--- config.mk ---
export PLATFORM = asap7
export DESIGN_NAME = cmult_rr_arbiter
export DESIGN_NICKNAME = d
export VERILOG_FILES = /design/src/rtl/cmult_rr_arbiter.sv
export SDC_FILE = /design/constraint.sdc
export NUM_CORES = 1
export LEC_CHECK = 0
export BUFFER_PORTS_ARGS = -buffer_cell BUFx3_ASAP7_75t_R
export CAP_MARGIN = 0
export CORE_MARGIN = 1
export CORE_UTILIZATION = 25
export CORNER = BC
export CTS_CLUSTER_SIZE = 20
export DETAILED_ROUTE_END_ITERATION = 8
export SLEW_MARGIN = 20
export SYNTH_ARGS = -nofsm -noshare
export SYNTH_HDL_FRONTEND = slang
export SYNTH_SLANG_ARGS = --single-unit
--- constraint.sdc ---
# times in ps, capacitances in fF
create_clock -name clk -period 315 [get_ports clk]
set_input_delay 47.25 -clock clk [delete_from_list [all_inputs] [get_ports clk]]
set_output_delay 47.25 -clock clk [all_outputs]
set_load 2 [all_outputs]
--- src/rtl/cmult_rr_arbiter.sv ---
// cmult_rr_arbiter: round-robin time-sharing of one complex multiplier
// between NREQ requesters. A {valid, id} tag rides alongside each issue
// through a shift register matched to the multiplier latency, so every
// product is steered back to the requester that issued it.
//
// Handshake: a requester presents operands with req_valid[i] and must hold
// them stable until it sees req_ready[i]; a transfer happens on any rising
// edge where req_valid[i] & req_ready[i]. req_ready is a one-hot grant that
// never asserts without the matching req_valid. The result side has no
// backpressure: res_valid is a one-cycle strobe.
module cmult_rr_arbiter #(
  parameter int NREQ     = 4,
  parameter int AWIDTH   = 16,
  parameter int BWIDTH   = 16,
  parameter int OUTWIDTH = 33,
  parameter int MULT_LAT = 4,
  localparam int IDW     = (NREQ > 1) ? $clog2(NREQ) : 1,
  localparam int IFW     = $clog2(MULT_LAT + 2)
) (
  input  logic                     clk,
  input  logic                     rst_n,
  input  logic [NREQ-1:0]          req_valid,
  output logic [NREQ-1:0]          req_ready,
  input  logic [NREQ*AWIDTH-1:0]   req_a_real,
  input  logic [NREQ*AWIDTH-1:0]   req_a_imag,
  input  logic [NREQ*BWIDTH-1:0]   req_b_real,
  input  logic [NREQ*BWIDTH-1:0]   req_b_imag,
  output logic                     m_valid,
  output logic [AWIDTH-1:0]        m_a_real,
  output logic [AWIDTH-1:0]        m_a_imag,
  output logic [BWIDTH-1:0]        m_b_real,
  output logic [BWIDTH-1:0]        m_b_imag,
  input  logic [OUTWIDTH-1:0]      m_z_real,
  input  logic [OUTWIDTH-1:0]      m_z_imag,
  output logic [NREQ-1:0]          res_valid,
  output logic [OUTWIDTH-1:0]      res_real,
  output logic [OUTWIDTH-1:0]      res_imag,
  output logic [IDW-1:0]           res_id,
  output logic [IFW-1:0]           inflight
);

  // Round-robin pointer: the requester searched first this cycle.
  logic [IDW-1:0]      ptr;
  logic [IDW-1:0]      ptr_next;
  // Winner of this cycle's search.
  logic [IDW-1:0]      gidx;
  logic                gany;
  logic                xfer;

  // Operands of the winning requester.
  logic [AWIDTH-1:0]   sel_a_real;
  logic [AWIDTH-1:0]   sel_a_imag;
  logic [BWIDTH-1:0]   sel_b_real;
  logic [BWIDTH-1:0]   sel_b_imag;

  // Tag pipeline: stage 0 lines up with m_valid, stage MULT_LAT with m_z_*.
  logic [MULT_LAT:0]   tag_v;
  logic [IDW-1:0]      tag_id [MULT_LAT+1];

  // Search from ptr upward, wrapping modulo NREQ; first valid requester wins.
  always_comb begin
    int idx;
    gany = 1'b0;
    gidx = '0;
    idx  = 0;
    for (int k = 0; k < NREQ; k++) begin
      idx = int'(ptr) + k;
      if (idx >= NREQ) idx = idx - NREQ;
      if (!gany && req_valid[idx]) begin
        gany = 1'b1;
        gidx = IDW'(idx);
      end
    end
  end

  // One-hot grant; held low while reset is asserted.
  always_comb begin
    req_ready = '0;
    if (gany && rst_n) req_ready[gidx] = 1'b1;
  end

  assign xfer     = gany & rst_n;
  assign ptr_next = (int'(gidx) == NREQ - 1) ? '0 : gidx + IDW'(1);

  // Operand mux selecting the granted requester's slices.
  always_comb begin
    sel_a_real = '0;
    sel_a_imag = '0;
    sel_b_real = '0;
    sel_b_imag = '0;
    for (int i = 0; i < NREQ; i++) begin
      if (gidx == IDW'(i)) begin
        sel_a_real = req_a_real[i*AWIDTH +: AWIDTH];
        sel_a_imag = req_a_imag[i*AWIDTH +: AWIDTH];
        sel_b_real = req_b_real[i*BWIDTH +: BWIDTH];
        sel_b_imag = req_b_imag[i*BWIDTH +: BWIDTH];
      end
    end
  end

  // Issue register: advance the pointer and launch operands on a transfer;
  // operands hold between issues so the multiplier inputs stay quiet.
  always_ff @(posedge clk or negedge rst_n) begin
    if (!rst_n) begin
      ptr      <= '0;
      m_valid  <= 1'b0;
      m_a_real <= '0;
      m_a_imag <= '0;
      m_b_real <= '0;
      m_b_imag <= '0;
    end else begin
      m_valid <= xfer;
      if (xfer) begin
        ptr      <= ptr_next;
        m_a_real <= sel_a_real;
        m_a_imag <= sel_a_imag;
        m_b_real <= sel_b_real;
        m_b_imag <= sel_b_imag;
      end
    end
  end

  // Tag shift register; clearing it on reset discards in-flight results.
  always_ff @(posedge clk or negedge rst_n) begin
    if (!rst_n) begin
      tag_v <= '0;
      for (int k = 0; k <= MULT_LAT; k++) tag_id[k] <= '0;
    end else begin
      tag_v     <= {tag_v[MULT_LAT-1:0], xfer};
      tag_id[0] <= gidx;
      for (int k = 1; k <= MULT_LAT; k++) tag_id[k] <= tag_id[k-1];
    end
  end

  // Result register: capture the product when its tag emerges; data holds
  // between strobes.
  always_ff @(posedge clk or negedge rst_n) begin
    if (!rst_n) begin
      res_valid <= '0;
      res_real  <= '0;
      res_imag  <= '0;
      res_id    <= '0;
    end else begin
      res_valid <= '0;
      if (tag_v[MULT_LAT]) begin
        res_valid[tag_id[MULT_LAT]] <= 1'b1;
        res_real                    <= m_z_real;
        res_imag                    <= m_z_imag;
        res_id                      <= tag_id[MULT_LAT];
      end
    end
  end

  // Outstanding-operation count: up on a transfer, down while a result strobe
  // is visible; both at once leave it unchanged.
  always_ff @(posedge clk or negedge rst_n) begin
    if (!rst_n) begin
      inflight <= '0;
    end else begin
      case ({xfer, |res_valid})
        2'b10:   inflight <= inflight + IFW'(1);
        2'b01:   inflight <= inflight - IFW'(1);
        default: inflight <= inflight;
      endcase
    end
  end

endmodule

==> impl_metrics.json <==
{
  "outcome": "finished, final reports clean",
  "place_inst": 1685,
  "pin_count": 472,
  "drv_cap": 0,
  "holdCritPathClass": "in2reg",
  "drtPass1Iterations": 4,
  "final_common_cell": "BUFx3",
  "synth_seq_area_share": 0.4413,
  "synth.avg_cell_area_um2": 0.1414,
  "fin_crit_sh": 0.9796,
  "cts_tree": "done",
  "via_count": 11930,
  "p_total_mw": 2.967,
  "antennaDiodeCount": 0,
  "critPathKind": "reg2out",
  "grt_pass1_wl_mm": 6.676,
  "gp_routability_congestion": 0.5718,
  "top_usage_layer": "M2",
  "fmax_mhz": 3241,
  "cts_buffer_depth": 2,
  "synthDistinctLibCells": 26,
  "power.leakage_nw": 101.3,
  "row_count": 85,
  "dp_hpwl_mm": 3.436,
  "vdd.ir_drop.worst_uv": 3945,
  "wirelength_mm": 4.550,
  "grt.m3_usage": 0.1479,
  "layout-drive-gt1-share": 0.4725,
  "yosys_warnings": 1,
  "critPathSlowestCell": "DFFASRHQNx1",
  "final_cell_mix": "485 x BUFx3, 159 x INVx1, 156 x DFFASRHQNx1, 156 x TIEHIx1, 133 x AND3x1",
  "synth.cell_area_um2": 134.0,
  "track_usage": 0.08647,
  "avgViaCountPerCell": 6.674,
  "cp.required_ps": 268,
  "endpoint_kind": "output port",
  "slew_headroom": 0.3891,
  "grt_use_m4": 0.06119,
  "pwr_density_cell_mw_per_mm2": 15060,
  "grt_max_degree": 85,
  "final_nets": 1932,
  "slowest_delay_ps": 49,
  "cts_sinks": 156,
  "synthCells": 948,
  "cp_cell_sequence": "BUFx3 > INVx1 > AO21x1 > AO221x2 > BUFx6f > AND3x1 > BUFx3",
  "worstSetupStartpointType": "register",
  "async_flop_share": 1.000,
  "nFillCells": 2445,
  "drv_slew": 0,
  "fp.dieH_um": 25.15,
  "port_buffers": 471,
  "cp_top_family": "buffers and inverters",
  "min_period_ps": 308.6,
  "yosys_most_used_dff": "DFFASRHQNx1",
  "dieArea_um2": 632.6,
  "worstPathMaxFanout": 27,
  "drtIter0Drc": 247,
  "root_buffer": "BUFx8",
  "tightest_slew_ps": 195.5,
  "core_area_um2": 530.4,
  "globalRouteOverflowTotal": 0,
  "path_common_cell": "BUFx3",
  "start_util": 0.2526,
  "area.growth.synth_to_final_pct": 47.01,
  "fin_cells": 1787,
  "synth_seq_cells": 156,
  "setup_viol": 0,
  "cts_buffers": 17,
  "wl_per_cell_um": 2.546,
  "grt_pass1_vias": 11190,
  "fp.dieW_um": 25.15,
  "crit_buf_inv": 4,
  "clkLatencyLatePin_ps": 62,
  "htree_levels": 4,
  "finalHoldViolCount": 0,
  "clock_skew_ps": 5.282,
  "use_m2": 0.1858,
  "ant_nets": 0,
  "hold_ws_ps": 5.819,
  "cts.clk_slew.worst_paths_ps": 14,
  "drcViolationCount": 0,
  "critPathArrivalTime_ps": 261
}
## registers in the layout, summed over array words and instances (netlist names)
signal / cells
res_imag: 33
res_real: 33
m_a_imag: 16
m_a_real: 16
m_b_imag: 16
m_b_real: 16
tag_id: 10
tag_v: 5
res_valid: 4
inflight: 3
ptr: 2
res_id: 2
## routing by layer
layer	vias to the layer above	routed length [µm]	part of all wire
M2	6301	1618	0.36
M3	1039	1880	0.41
M4	214	792	0.17
M6	0	4	0.00088
M1	4370	-	-
M7	-	0	0
M5	2	253	0.056
## power by group
group	internal (mW)	switching [mW]	total (mW)
combinational	0.596	0.529	1.13
sequential	0.807	0.0841	0.891
clock	0.558	0.393	0.951
total	1.96	1.01	2.97
## path summary, 6_finish.rpt
kind	from	end	slack [ps]	cells after the start
setup / recovery	ptr[1]$_DFFE_PN0P_	req_ready[2]	6	7
hold / removal	req_a_real[25]	m_a_real[9]$_DFFE_PN0P_	6	3
setup reg to reg	ptr[0]$_DFFE_PN0P_	m_a_imag[2]$_DFFE_PN0P_	42	6
hold reg to reg	tag_id[8]$_DFF_PN0_	tag_id[6]$_DFF_PN0_	29	1
max in group asynchronous	rst_n	res_real[10]$_DFFE_PN0P_	211	4
min in group asynchronous	rst_n	res_imag[18]$_DFFE_PN0P_	7	3
## logic make-up (layout without fill, tap and decap cells)
family	Yosys count	in the layout	synth area share
XOR/XNOR	4	4	0.004787
AO/OA/AOI/OAI	213	213	0.2329
AND/OR/NAND/NOR	329	329	0.2199
other	1	156	0.0003264
buffers and inverters	245	759	0.1008
flip-flops	156	156	0.4413
## cell type report
| class | count | area (µm²) | area share |
|---|---|---|---|
| Clock inverter | 13 | 2.931 | 0.01488 |
| Multi-Input combinational cell | 546 | 61.34 | 0.3114 |
| Timing Repair Buffer | 564 | 48.92 | 0.2483 |
| Sequential cell | 156 | 59.14 | 0.3002 |
| Inverter | 163 | 7.188 | 0.03649 |
| Tap cell | 170 | 4.957 | 0.02516 |
| Tie cell | 156 | 6.823 | 0.03464 |
| Clock buffer | 19 | 5.715 | 0.02901 |
## worst reg2reg max path: stages (launching register included)
cell and delay (ps):
DFFASRHQNx1 59, AND3x1 27, AOI211x1 15, NAND3x2 24, BUFx6f 25, AND3x1 86, OA31x2 22
## through the flow
step / utilization / cell area (µm²) / TNS, ps / worst slack (ps)
2_1_floorplan: - / 140.8 / 0 / 72.91
3_3_place_gp: 0.3454 / 183.2 / 0 / 56.21
3_5_place_dp: 0.3454 / 183.2 / 0 / 51.90
4_1_cts: 0.3712 / 196.9 / 0 / 1.649
5_1_grt: 0.3714 / 197.0 / -1.594 / -1.594
6_report: 0.3714 / 197.0 / 0 / 6.439
## cells in the mapped netlist, drive strengths merged (2+ instances only)
master,count,area share
OAI21,3,0.0026
NOR2,4,0.0026
AOI21,2,0.0017
XNOR2,4,0.0048
AO21,70,0.046
OA21,6,0.0046
INV,163,0.054
OR4,3,0.0023
OA31,64,0.10
AO221,65,0.071
BUF,82,0.047
DFFASRHQN,156,0.44
AND4,25,0.019
NAND3,2,0.0034
OR3,5,0.0033
AND3,133,0.087
NAND2,70,0.046
AND2,87,0.057
## timing repair
action	4_1_cts	5_1_grt
endpoints found under the setup margin	1	1
setup buffers	0	1
hold endpoints to repair	83	0
gates resized for setup	2	0
hold buffers	69	0
No activity file was read; power rests on OpenSTA's default activity.
